## src/rtl/uart_frame_rx.sv

```systemverilog
// uart_frame_rx
// Receive side of the framed UART link. The serial line is oversampled at
// FREQ_COEF system clocks per bit, characters are deserialised LSB first,
// and the opt/len/payload message is reassembled into one parallel word.
//
// Ports:
//   CLK        system clock
//   RST        synchronous, active-high reset
//   in_bit     asynchronous serial line, idle high
//   full_data  reassembled message {opt, len, payload}, held until next message
//   out_valid  one-cycle pulse, full_data has just been updated
//   err        one-cycle pulse, message aborted
//   err_code   abort reason (1 framing, 2 length, 3 timeout), held until next err
module uart_frame_rx #(
    parameter int FULL_DATA_SIZE = 40,
    parameter int BYTE_SIZE      = 8,
    parameter int FREQ_COEF      = 4,
    parameter int TIMEOUT_BITS   = 16
) (
    input  logic                      CLK,
    input  logic                      RST,
    input  logic                      in_bit,
    output logic [FULL_DATA_SIZE-1:0] full_data,
    output logic                      out_valid,
    output logic                      err,
    output logic [1:0]                err_code
);

    localparam int NBYTES     = FULL_DATA_SIZE / BYTE_SIZE;
    localparam int PAY_W      = (NBYTES - 2) * BYTE_SIZE;
    localparam int BAUD_W     = $clog2(FREQ_COEF);
    localparam int BIT_W      = $clog2(BYTE_SIZE);
    localparam int IDLE_LIMIT = TIMEOUT_BITS * FREQ_COEF;
    localparam int IDLE_W     = $clog2(IDLE_LIMIT);

    localparam logic [BAUD_W-1:0]    HALF_LAST = BAUD_W'(FREQ_COEF / 2 - 1);
    localparam logic [BAUD_W-1:0]    FULL_LAST = BAUD_W'(FREQ_COEF - 1);
    localparam logic [BIT_W-1:0]     BIT_LAST  = BIT_W'(BYTE_SIZE - 1);
    localparam logic [BYTE_SIZE-1:0] MAX_PAY   = BYTE_SIZE'(NBYTES - 2);
    localparam logic [IDLE_W-1:0]    IDLE_LAST = IDLE_W'(IDLE_LIMIT - 1);

    localparam logic [1:0] ERR_FRAME   = 2'd1;
    localparam logic [1:0] ERR_LEN     = 2'd2;
    localparam logic [1:0] ERR_TIMEOUT = 2'd3;

    typedef enum logic [1:0] {C_IDLE, C_START, C_DATA, C_STOP} c_state_t;
    typedef enum logic [1:0] {M_OPT, M_LEN, M_PAY} m_state_t;

    logic [1:0]                sync_r;
    logic                      line_s;

    c_state_t                  c_state_r, c_state_n;
    logic [BAUD_W-1:0]         baud_r, baud_n;
    logic [BIT_W-1:0]          bit_r, bit_n;
    logic [BYTE_SIZE-1:0]      byte_r, byte_n;
    logic                      start_det_s;
    logic                      byte_acc_s;
    logic                      frame_err_s;

    m_state_t                  m_state_r, m_state_n;
    logic [FULL_DATA_SIZE-1:0] stage_r, stage_n;
    logic [BYTE_SIZE-1:0]      pay_cnt_r, pay_cnt_n;
    logic [IDLE_W-1:0]         idle_cnt_r, idle_cnt_n;
    logic                      done_s;
    logic                      err_det_s;
    logic [1:0]                err_code_s;

    assign line_s = sync_r[1];

    // Two-flop synchroniser for the asynchronous serial input.
    always_ff @(posedge CLK) begin
        if (RST) begin
            sync_r <= 2'b11;
        end else begin
            sync_r <= {sync_r[0], in_bit};
        end
    end

    // Character FSM state and bit-timing registers.
    always_ff @(posedge CLK) begin
        if (RST) begin
            c_state_r <= C_IDLE;
            baud_r    <= '0;
            bit_r     <= '0;
            byte_r    <= '0;
        end else begin
            c_state_r <= c_state_n;
            baud_r    <= baud_n;
            bit_r     <= bit_n;
            byte_r    <= byte_n;
        end
    end

    // Character FSM: start qualification at mid-bit, data sampling, stop check.
    always_comb begin
        c_state_n   = c_state_r;
        baud_n      = baud_r;
        bit_n       = bit_r;
        byte_n      = byte_r;
        start_det_s = 1'b0;
        byte_acc_s  = 1'b0;
        frame_err_s = 1'b0;
        case (c_state_r)
            C_IDLE: begin
                if (!line_s) begin
                    start_det_s = 1'b1;
                    c_state_n   = C_START;
                    baud_n      = '0;
                    bit_n       = '0;
                end else begin
                    c_state_n = C_IDLE;
                end
            end
            C_START: begin
                if (baud_r == HALF_LAST) begin
                    baud_n = '0;
                    // A start bit that is gone by mid-bit was only a glitch.
                    if (line_s) begin
                        c_state_n = C_IDLE;
                    end else begin
                        c_state_n = C_DATA;
                    end
                end else begin
                    baud_n = baud_r + BAUD_W'(1);
                end
            end
            C_DATA: begin
                if (baud_r == FULL_LAST) begin
                    baud_n = '0;
                    byte_n = {line_s, byte_r[BYTE_SIZE-1:1]};
                    if (bit_r == BIT_LAST) begin
                        c_state_n = C_STOP;
                    end else begin
                        bit_n = bit_r + BIT_W'(1);
                    end
                end else begin
                    baud_n = baud_r + BAUD_W'(1);
                end
            end
            C_STOP: begin
                if (baud_r == FULL_LAST) begin
                    baud_n = '0;
                    // Returning to idle mid stop bit lets a back-to-back start edge be seen.
                    c_state_n = C_IDLE;
                    if (line_s) begin
                        byte_acc_s = 1'b1;
                    end else begin
                        frame_err_s = 1'b1;
                    end
                end else begin
                    baud_n = baud_r + BAUD_W'(1);
                end
            end
            default: begin
                c_state_n = C_IDLE;
            end
        endcase
    end

    // Message FSM state, staging word, payload and idle counters.
    always_ff @(posedge CLK) begin
        if (RST) begin
            m_state_r  <= M_OPT;
            stage_r    <= '0;
            pay_cnt_r  <= '0;
            idle_cnt_r <= '0;
        end else begin
            m_state_r  <= m_state_n;
            stage_r    <= stage_n;
            pay_cnt_r  <= pay_cnt_n;
            idle_cnt_r <= idle_cnt_n;
        end
    end

    // Message FSM: opt/len/payload assembly, length check and inter-byte timeout.
    always_comb begin
        m_state_n  = m_state_r;
        stage_n    = stage_r;
        pay_cnt_n  = pay_cnt_r;
        idle_cnt_n = idle_cnt_r;
        done_s     = 1'b0;
        err_det_s  = 1'b0;
        err_code_s = 2'd0;
        if (frame_err_s) begin
            err_det_s  = 1'b1;
            err_code_s = ERR_FRAME;
            m_state_n  = M_OPT;
            idle_cnt_n = '0;
        end else if (byte_acc_s) begin
            idle_cnt_n = '0;
            case (m_state_r)
                M_OPT: begin
                    // Clearing here guarantees no stale payload from a longer message.
                    stage_n = '0;
                    stage_n[FULL_DATA_SIZE-1 -: BYTE_SIZE] = byte_r;
                    m_state_n = M_LEN;
                end
                M_LEN: begin
                    stage_n[FULL_DATA_SIZE-BYTE_SIZE-1 -: BYTE_SIZE] = byte_r;
                    if (byte_r > MAX_PAY) begin
                        err_det_s  = 1'b1;
                        err_code_s = ERR_LEN;
                        m_state_n  = M_OPT;
                    end else if (byte_r == '0) begin
                        done_s    = 1'b1;
                        m_state_n = M_OPT;
                    end else begin
                        pay_cnt_n = byte_r;
                        m_state_n = M_PAY;
                    end
                end
                M_PAY: begin
                    // Shift keeps the payload low-justified, first byte most significant.
                    stage_n[PAY_W-1:0]     = stage_r[PAY_W-1:0] << BYTE_SIZE;
                    stage_n[BYTE_SIZE-1:0] = byte_r;
                    pay_cnt_n = pay_cnt_r - BYTE_SIZE'(1);
                    if (pay_cnt_r == BYTE_SIZE'(1)) begin
                        done_s    = 1'b1;
                        m_state_n = M_OPT;
                    end else begin
                        m_state_n = M_PAY;
                    end
                end
                default: begin
                    m_state_n = M_OPT;
                end
            endcase
        end else if (m_state_r == M_OPT) begin
            idle_cnt_n = '0;
        end else if (c_state_r == C_IDLE) begin
            if (start_det_s) begin
                idle_cnt_n = '0;
            end else if (idle_cnt_r == IDLE_LAST) begin
                err_det_s  = 1'b1;
                err_code_s = ERR_TIMEOUT;
                m_state_n  = M_OPT;
                idle_cnt_n = '0;
            end else begin
                idle_cnt_n = idle_cnt_r + IDLE_W'(1);
            end
        end else begin
            idle_cnt_n = idle_cnt_r;
        end
    end

    // Registered outputs: completion and abort pulses, held word and reason.
    always_ff @(posedge CLK) begin
        if (RST) begin
            full_data <= '0;
            out_valid <= 1'b0;
            err       <= 1'b0;
            err_code  <= 2'd0;
        end else begin
            out_valid <= done_s;
            err       <= err_det_s;
            if (done_s) begin
                full_data <= stage_n;
            end
            if (err_det_s) begin
                err_code <= err_code_s;
            end
        end
    end

endmodule

```

## config.mk

```make
export PLATFORM = ihp-sg13g2
export DESIGN_NAME = uart_frame_rx
export DESIGN_NICKNAME = d
export VERILOG_FILES = /design/src/rtl/uart_frame_rx.sv
export SDC_FILE = /design/constraint.sdc
export NUM_CORES = 1
export LEC_CHECK = 0
export BUFFER_PORTS_ARGS = -buffer_cell sg13g2_buf_2
export CAP_MARGIN = 30
export CORE_ASPECT_RATIO = 1.1
export CORE_MARGIN = 20
export CORE_UTILIZATION = 55
export CTS_CLUSTER_SIZE = 4
export DETAILED_ROUTE_END_ITERATION = 8
export PLACE_DENSITY = 0.74
export SLEW_MARGIN = 40
export SYNTH_ARGS = -nofsm -noshare
export SYNTH_HDL_FRONTEND = slang
export SYNTH_SLANG_ARGS = --single-unit
```

## constraint.sdc

```tcl
create_clock -name CLK -period 2.3 [get_ports CLK]
set_input_delay 0.115 -clock CLK [delete_from_list [all_inputs] [get_ports CLK]]
set_output_delay 0.115 -clock CLK [all_outputs]
set_load 0.05 [all_outputs]
```

Word level (Yosys, flattened, before mapping)

Index checks and enable logic that the tools add are counted.

Bits in registers: 117

Add/sub/neg operators: 4
Magnitude comparators: 1
Eq/ne operators: 20
Multiplexer cells: 63
Bitwise operators: 1
Reductions and logical operators: 15

Operator list:

| operator                                                       | count |
|---|---|
| 2-to-1 mux 40 bit                                              | 2 |
| 2-to-1 mux 2 bit                                               | 24 |
| case mux 24 bit (2 select lines)                               | 1 |
| case mux 8 bit (2 select lines)                                | 2 |
| 2-to-1 mux 8 bit                                               | 3 |
| 2-to-1 mux 1 bit                                               | 21 |
| inequality test 2 bit (second input constant)                  | 9 |
| 2-to-1 mux 6 bit                                               | 2 |
| case mux 2 bit (3 select lines)                                | 2 |
| AND reduction 4 bit                                            | 3 |
| 2-to-1 mux 3 bit                                               | 3 |
| equality test 2 bit (second input constant)                    | 4 |
| equality test 8 x 1 -> 1 bit (second input constant)           | 1 |
| greater-than comparator 8 x 2 -> 1 bit (second input constant) | 1 |
| logical NOT 8 bit                                              | 1 |
| case mux 2 bit (4 select lines)                                | 1 |
| nonzero test 2 bit                                             | 4 |
| subtractor 8 x 1 -> 8 bit (second input constant)              | 1 |
| adder 6 x 1 -> 6 bit (second input constant)                   | 1 |
| equality test 2 x 1 -> 1 bit (second input constant)           | 3 |
| equality test 6 bit (second input constant)                    | 1 |
| case mux 3 bit (2 select lines)                                | 1 |
| AND reduction 5 bit                                            | 1 |
| logical NOT 2 bit                                              | 2 |
| 9 further kinds                                                | 10 |

Longest topological paths before layout

Gate-level depths: netlist of the first run.

Depth after elaboration: 7
Mapped depth: 9

Worst setup path before layout of the first run

Ideal clock, no wire load.

Path kind: register to register
From: register baud_r[0]
To: register full_data[7]
Setup time: 0.128 ns
Arrival: 1.092 ns
Required time: 2.172 ns
Setup slack: 1.080 ns
Stages on the path, launching flop included: 9
Path buffers: 3
Cells stage by stage: dfrbpq_1 -> buf_16 -> nand4_1 -> buf_4 -> nor3_2 -> buf_8 -> nand3_1 -> a21o_1 -> a21oi_2

Longest elaborated chain between the ends: 5

Ends and longest elaborated chain:

| element                                               | RTL line | RTL |
|---|---|---|
| from (decl)                                           | 53       | `logic [BAUD_W-1:0] baud_r, baud_n;` |
| from (signal assigned)                                | 88       | `baud_r <= baud_n;` |
| equality test 2 bit (*)                               | 141      | `if (baud_r == FULL_LAST) begin` |
| 2-to-1 mux 1 bit                                      | 141      |  |
| 2-to-1 mux 1 bit                                      | 103      | `case (c_state_r)` |
| 2-to-1 mux 40 bit or 2-to-1 mux 1 bit (tied branches) | 189      | `end else if (byte_acc_s) begin` |
| 2-to-1 mux 40 bit or 2-to-1 mux 1 bit (tied branches) | 184      | `if (frame_err_s) begin` |
| to (signal assigned)                                  | 257      | `full_data <= stage_n;` |
| to (decl)                                             | 23       | `output logic [FULL_DATA_SIZE-1:0] full_data,` |

Every way passes the cells marked *; elsewhere a longest branch is shown, timed or not.
A chain may end at the register's enable or synchronous reset.

Worst setup path in the final report of the first run

From: register baud_r[0]
To: register full_data[37]

The elaborated chain is that of the path after synthesis.

==> metrics, run 1 <==
Core Area=0.01826 sq mm; tapcell count=0; Max stage delay on crit path=340 ps; CP cell instances=buf_1 > nand4_1 > nor2_2 > a22oi_1 > buf_1 > buf_1 > nor2b_1 > nor3_1; LEAKAGE=419.0 nW; GR Util All Layers=0.08043; diode count=0; max-fanout violation count=1; nature of the critical path startpoint=flop; # DRC=0; port bufs=46; Detailed Route WL=~18000 microns; # clock sinks=117; ratio of cells with drive above 1 in the final layout=0.1502; Worst-path clk slew=20 ps; hold buffers post-CTS=2; YS warnings=1; Skew-Pair Late Insertion Delay=approximately 370 ps; global-route wire length before repair=29400 microns; Rows=37; top-count cell post-synth=dfrbpq_1; Num CTS Buffers=49; Achievable Freq=between 0.5 and 0.6 GHz; post-CTS setup buffers=0; # resized after CTS=0; Peak VDD IR=3932 uV; Req. time, crit path=2520 ps; synth unique cells=33; area leader, netlist=dfrbpq_1; die height=roughly 180 microns; worst r2r path cells=8; fin crit period=1821 ps; Setup Skew=7.137 ps; initial DRC count=220; CP arrival=2040 ps; hold path depth=3; Final Setup Violations=0; DR pass1 iterations=4; DR vias/cell=5.784; Setup CP Type=reg2reg; routed via count=4697; Post-Place Setup Slack=498.0 ps; Clock Tree Buf Depth=3; prevailing post-synth register cell=dfrbpq_1; fin crit share=0.7917; GRT overflow=0; Fin. Hold Viols=0; fin cells=812; final estimated routing congestion in global placement=0.5058; root buffer cell=buf_8; Final ANT Viol Nets=0; Detail Route Metal3 WL=7118 microns; pin count of the biggest net entering global routing=17; Slew Viols, Final=0; WL per Instance=22.35 microns; Placed Cells=between 700 and 800; DIE WIDTH=171.2 microns; overall power=~5.7 mW; vias in the first global route=between 4000 and 5000; share of the synthesized area in the top cell type=0.5507; RSZ-0062 raised after global routing=false; Metal4 routed WL=945 microns; CTS tree=done; Max Fanout on Critical Path=8; max cap viols=0; status=finished, violations left; Mapped Avg Cell Area=between 15 and 20 sq um; Seq/Total Area, Yosys=0.5507; Initial Util=0.5700; Top cell by count, worst path=buf_1; die area=0.03154 sq mm; htree depth=5; slowest CP cell=nand4_1; Area contributors post-synth=dfrbpq_1 55%, nand2_1 6.7%, a21oi_1 6.4%; Worst setup EP type=flop; I/O Pins=47; failing checks=max-fanout violations; flops & latches, synth=around 120; Final TNS setup=0 ps; area delta synth->final=24.58%; max_slew headroom=0.8395; worst-margin pin slew=~400 ps; antenna violations before repair=0; setup ws final=479.1 ps; Mapped Cells=594; post-synthesis cell area=0.01041 sq mm; Post-synth top cells=117 x dfrbpq_1, 96 x nand2_1, 73 x a21oi_1; nets@finish=approximately 800; hpwl dp=13100 microns; DRT Metal2 WL=10080 microns; Worst Hold Class=in2reg; PD cells=about 440 mW/mm^2
sequential cells by signal (all words and copies together) (netlist names), 2 cells and up:
register and cells:
c_state_r 2, baud_r 2, err_code 2, idle_cnt_r 6, stage_r 40, byte_r 8, sync_r 2, pay_cnt_r 8
m_state_r 2, bit_r 3, full_data 40
stage by stage:
| stage | hold WS [ps] | cell area, sq um | util |
|---|---|---|---|
| global placement | 269.9 | 11370 | 0.6226 |
| finish | 276.8 | 12970 | 0.7101 |
| floorplan | 220.2 | 11250 | - |
| detailed placement | 273.7 | 11370 | 0.6226 |
| CTS | 262.5 | 12970 | 0.7101 |
| global route | 264.8 | 12970 | 0.7101 |
logic make-up after synthesis:
family,Yosys count,share of synthesized area
compound gates,153,0.1586
buf+inv,64,0.06817
other cells,1,0.0006974
flops,117,0.5507
mux,11,0.01918
simple gates,248,0.2026
routing by layer:
metal,track usage,vias to the layer above,share of wire
Metal1,-,2446,-
Metal3,0.1146,165,0.39
Metal5,0,-,0
Metal4,0.004622,0,0.052
Metal2,0.2144,2086,0.56
placed cells by master (no fill, tap or decap), types with 20 or more instances in the layout:
master    count
buf_8        33
nand2_1      96
a21oi_2      20
buf_2        49
nand3_1      44
tiehi       117
a21o_1       36
buf_1        47
nor2_1       35
dfrbpq_1    117
nor2b_1      21
a21oi_1      73
path summary, 6_finish.rpt:
kind         slack, ps                    from                    endpoint
min                280                  in_bit        sync_r[0]$_SDFF_PP1_
max reg2reg        480  baud_r[0]$_SDFFE_PP0P_  full_data[37]$_SDFFE_PP0P_
max                480  baud_r[0]$_SDFFE_PP0P_  full_data[37]$_SDFFE_PP0P_
min reg2reg        290    sync_r[0]$_SDFF_PP1_        sync_r[1]$_SDFF_PP1_
cell type report:
| type | count | area, sq um |
|---|---|---|
| sequential | 117 | 5732 |
| clock inverter | 11 | 59.88 |
| inverter | 8 | 43.55 |
| tie | 117 | 849.1 |
| multi-input combinational | 412 | 3959 |
| timing repair buffer | 98 | 818.3 |
| clock buffer | 49 | 1504 |
| fill | 811 | 5294 |
where the power goes:
part	total, mW	internal [mW]	switching [mW]
clock network	2.87	2.07	0.799
logic	0.0648	0.0121	0.0526
registers	2.76	2.76	0.00264
worst max-delay path: cells and delay by family (launching register included):
family	cells	cell delay, ps
compound gates	1	200
flops	1	200
simple gates	4	760
buf+inv	3	520
Note: power is estimated with default switching activity, not from simulation.
==> run 2, diff against run 1 <==
--- a/config.mk
+++ b/config.mk
@@ -5,6 +5,7 @@
 export SDC_FILE = /design/constraint.sdc
 export NUM_CORES = 1
 export LEC_CHECK = 0
+export ABC_AREA = 1
 export BUFFER_PORTS_ARGS = -buffer_cell sg13g2_buf_2
 export CAP_MARGIN = 30
 export CORE_ASPECT_RATIO = 1.1
==> constraint.sdc (replaced) <==
create_clock -name CLK -period 1.9 [get_ports CLK]
set_input_delay 0.095 -clock CLK [delete_from_list [all_inputs] [get_ports CLK]]
set_output_delay 0.095 -clock CLK [all_outputs]
set_load 0.05 [all_outputs]
==> run 2 against run 1 <==
  * The run still ends with max-fanout violations unresolved
  * Final area down 7.1%
  * Power is 4.4% lower
  * Combinational power grew 48%
  * Sequential power grew 21%
  * Critical path depth is 1 higher
  * Routed wire length fell by 5.5%
  * Cell count up 4.7%
  * Critical endpoint is now full_data[28]$_SDFFE_PP0P_
  * Count of clock-buffer cells in the layout unchanged
  * Clock skew grew 0.89 ps
  * Fmax rose by 20%
==> metrics, run 2 <==
die area=0.03018 sq mm (was 0.03154 sq mm); Worst Hold Slack=202.1 ps (was 276.8 ps); WL per Instance=20.18 microns (was 22.35 microns); Clock Tree Buf Depth=3 (unchanged); hpwl dp=12900 microns (was 13100 microns); share of the synthesized area in the top cell type=0.5830 (was 0.5507); Final ANT Viol Nets=0 (unchanged); global-route wire length before repair=28010 microns (was 29400 microns); CP arrival=1800 ps (was 2040 ps); Setup Skew=8.032 ps (was 7.137 ps); Max stage delay on crit path=230 ps (was 340 ps); nature of the critical path startpoint=flop (unchanged); hold buffers post-CTS=2 (unchanged); Largest regs=full_data x40, stage_r x40 (unchanged); CP cell instances=nand3_1 > nor3_2 > nand3_1 > nand2_2 > buf_2 > buf_1 > buf_1 > nor2_1 > nor3_1 (was buf_1 > nand4_1 > nor2_2 > a22oi_1 > buf_1 > buf_1 > nor2b_1 > nor3_1); PD cells=452.2 mW/mm^2 (was 439.4 mW/mm^2); GRT overflow=0 (unchanged); Final Setup Violations=0 (unchanged); overall power=5.445 mW (was 5.697 mW); ratio of cells with drive above 1 in the final layout=0.1306 (was 0.1502); DRT Metal2 WL=10020 microns (was 10080 microns); Initial Util=0.5680 (was 0.5700); worst-margin pin slew=252.9 ps (was 402.5 ps); Worst setup EP type=flop (unchanged); Skew-Pair Late Insertion Delay=420 ps (was 370 ps); flops & latches, synth=117 (unchanged); tapcell count=0 (unchanged); RSZ-0062 raised after global routing=false (unchanged); area delta synth->final=22.46% (was 24.58%); pin count of the biggest net entering global routing=17 (unchanged); antenna violations before repair=0 (unchanged); Area contributors post-synth=dfrbpq_1 58%, nor2_1 8.6%, nand2_1 5.8% (was dfrbpq_1 55%, nand2_1 6.7%, a21oi_1 6.4%); port bufs=46 (unchanged); Fin. Hold Viols=0 (unchanged); # resized after CTS=0 (unchanged); WP depth=9 (was 8); prevailing post-synth register cell=dfrbpq_1 (unchanged); Max Fanout on Critical Path=7 (was 8); worst r2r path cells=9 (was 8); max_slew headroom=0.8991 (was 0.8395); Buf/Inv on CP=3 (unchanged); Peak VDD IR=4771 uV (was 3932 uV); DR pass1 iterations=4 (unchanged); area leader, netlist=dfrbpq_1 (unchanged); die height=180.2 microns (was 184.3 microns); # DRC=0 (unchanged); htree depth=5 (unchanged); hold path depth=3 (unchanged); Detail Route Metal3 WL=6720 microns (was 7118 microns); max cap viols=0 (unchanged); Detailed Route WL=17150 microns (was 18150 microns); CTS tree=done (unchanged); Mapped Avg Cell Area=16.07 sq um (was 17.52 sq um); post-CTS setup buffers=0 (unchanged); LEAKAGE=377.7 nW (was 419.0 nW); I/O Pins=47 (unchanged); Seq/Total Area, Yosys=0.5830 (was 0.5507); Rows=36 (was 37); Worst-path clk slew=30 ps (was 20 ps); YS warnings=1 (unchanged); # clock sinks=117 (unchanged); most frequent cells in the layout=117 x nor2_1, 117 x dfrbpq_1, 117 x tiehi (was 117 x dfrbpq_1, 117 x tiehi, 96 x nand2_1); Num CTS Buffers=49 (unchanged); Setup CP Type=reg2reg (unchanged); Achievable Freq=0.6585 GHz (was 0.5492 GHz); Req. time, crit path=2180 ps (was 2520 ps); Slew Viols, Final=0 (unchanged); max-fanout violation count=1 (unchanged); GR Util All Layers=0.07931 (was 0.08043); final estimated routing congestion in global placement=0.4804 (was 0.5058); diode count=0 (unchanged); fin crit period=1519 ps (was 1821 ps); slowest CP cell=dfrbpq_1 (was nand4_1); Metal4 routed WL=408 microns (was 945 microns); synth unique cells=26 (was 33); Post-synth top cells=117 x dfrbpq_1, 117 x nor2_1, 78 x nand2_1 (was 117 x dfrbpq_1, 96 x nand2_1, 73 x a21oi_1); DR vias/cell=5.233 (was 5.784); Core Area=0.01731 sq mm (was 0.01826 sq mm); vias in the first global route=4577 (was 4801); root buffer cell=buf_4 (was buf_8); fin crit share=0.7993 (was 0.7917); post-synthesis cell area=0.009832 sq mm (was 0.01041 sq mm); routed via count=4448 (was 4697); CP top delay family=simple AND/OR/NAND/NOR gates (unchanged); failing checks=max-fanout violations (unchanged); nets@finish=844 (was 806); Mapped Cells=612 (was 594); Worst Hold Class=in2reg (unchanged); status=finished, violations left (unchanged); DIE WIDTH=167.5 microns (was 171.2 microns); initial DRC count=174 (was 220); Final TNS setup=0 ps (unchanged)
==> run 2: where the power goes <==
part	total [mW]	switching, mW	internal, mW
combinational	0.0961	0.0741	0.0219
sequential	3.34	0.00539	3.33
clock	2.01	0.744	1.26
total	5.45	0.824	4.62
==> run 2: final timing paths <==
check / slack, ps / startpoint / end
min reg2reg: 310 / pay_cnt_r[6]$_SDFFE_PP0P_ / pay_cnt_r[6]$_SDFFE_PP0P_
max: 380 / baud_r[0]$_SDFFE_PP0P_ / full_data[28]$_SDFFE_PP0P_
min: 200 / RST / full_data[8]$_SDFFE_PP0P_
max reg2reg: 380 / baud_r[0]$_SDFFE_PP0P_ / full_data[28]$_SDFFE_PP0P_
==> run 2: metrics by stage <==
step | utilization | cells | setup slack, ps | cell area, sq um
floorplan | - | 728 | 803.0 | 10670
global placement | 0.6408 | 788 | 484.2 | 11090
detailed placement | 0.6408 | 788 | 399.9 | 11090
CTS | 0.6956 | 850 | 379.2 | 12040
global route | 0.6956 | 850 | 194.4 | 12040
finish | 0.6956 | 850 | 381.4 | 12040
==> run 2: metal layers <==
layer   part of all wire  GRT usage
Metal5                 0          0
Metal3              0.39     0.1122
Metal2              0.58     0.2173
Metal4             0.024          0
==> run 2: worst register-to-register path, stage by stage, from the launching register on <==
cell and delay (ps):
dfrbpq_1 230, nand3_1 160, nor3_2 160, nand3_1 130, nand2_2 120, buf_2 140
buf_1 130, buf_1 160, nor2_1 50, nor3_1 100
==> run 2: cell type report <==
type,count,area (sq um)
sequential,117,5732
fill,880,5269
multi-input combinational,419,3518
clock buffer,49,856.4
tie,117,849.1
timing repair buffer,93,780.2
inverter,44,244.9
clock inverter,11,59.88
==> run 2: kinds of logic (layout without fill, tap and decap cells) <==
family	Yosys count	after routing	share of synthesized area
and+or+nand+nor	313	313	0.2563
DFF	117	117	0.5830
AOI/OAI and AO/OA	102	102	0.09557
buffers and inverters	75	197	0.05850
xor gates and xnor gates	4	4	0.005905
other	1	117	0.0007382
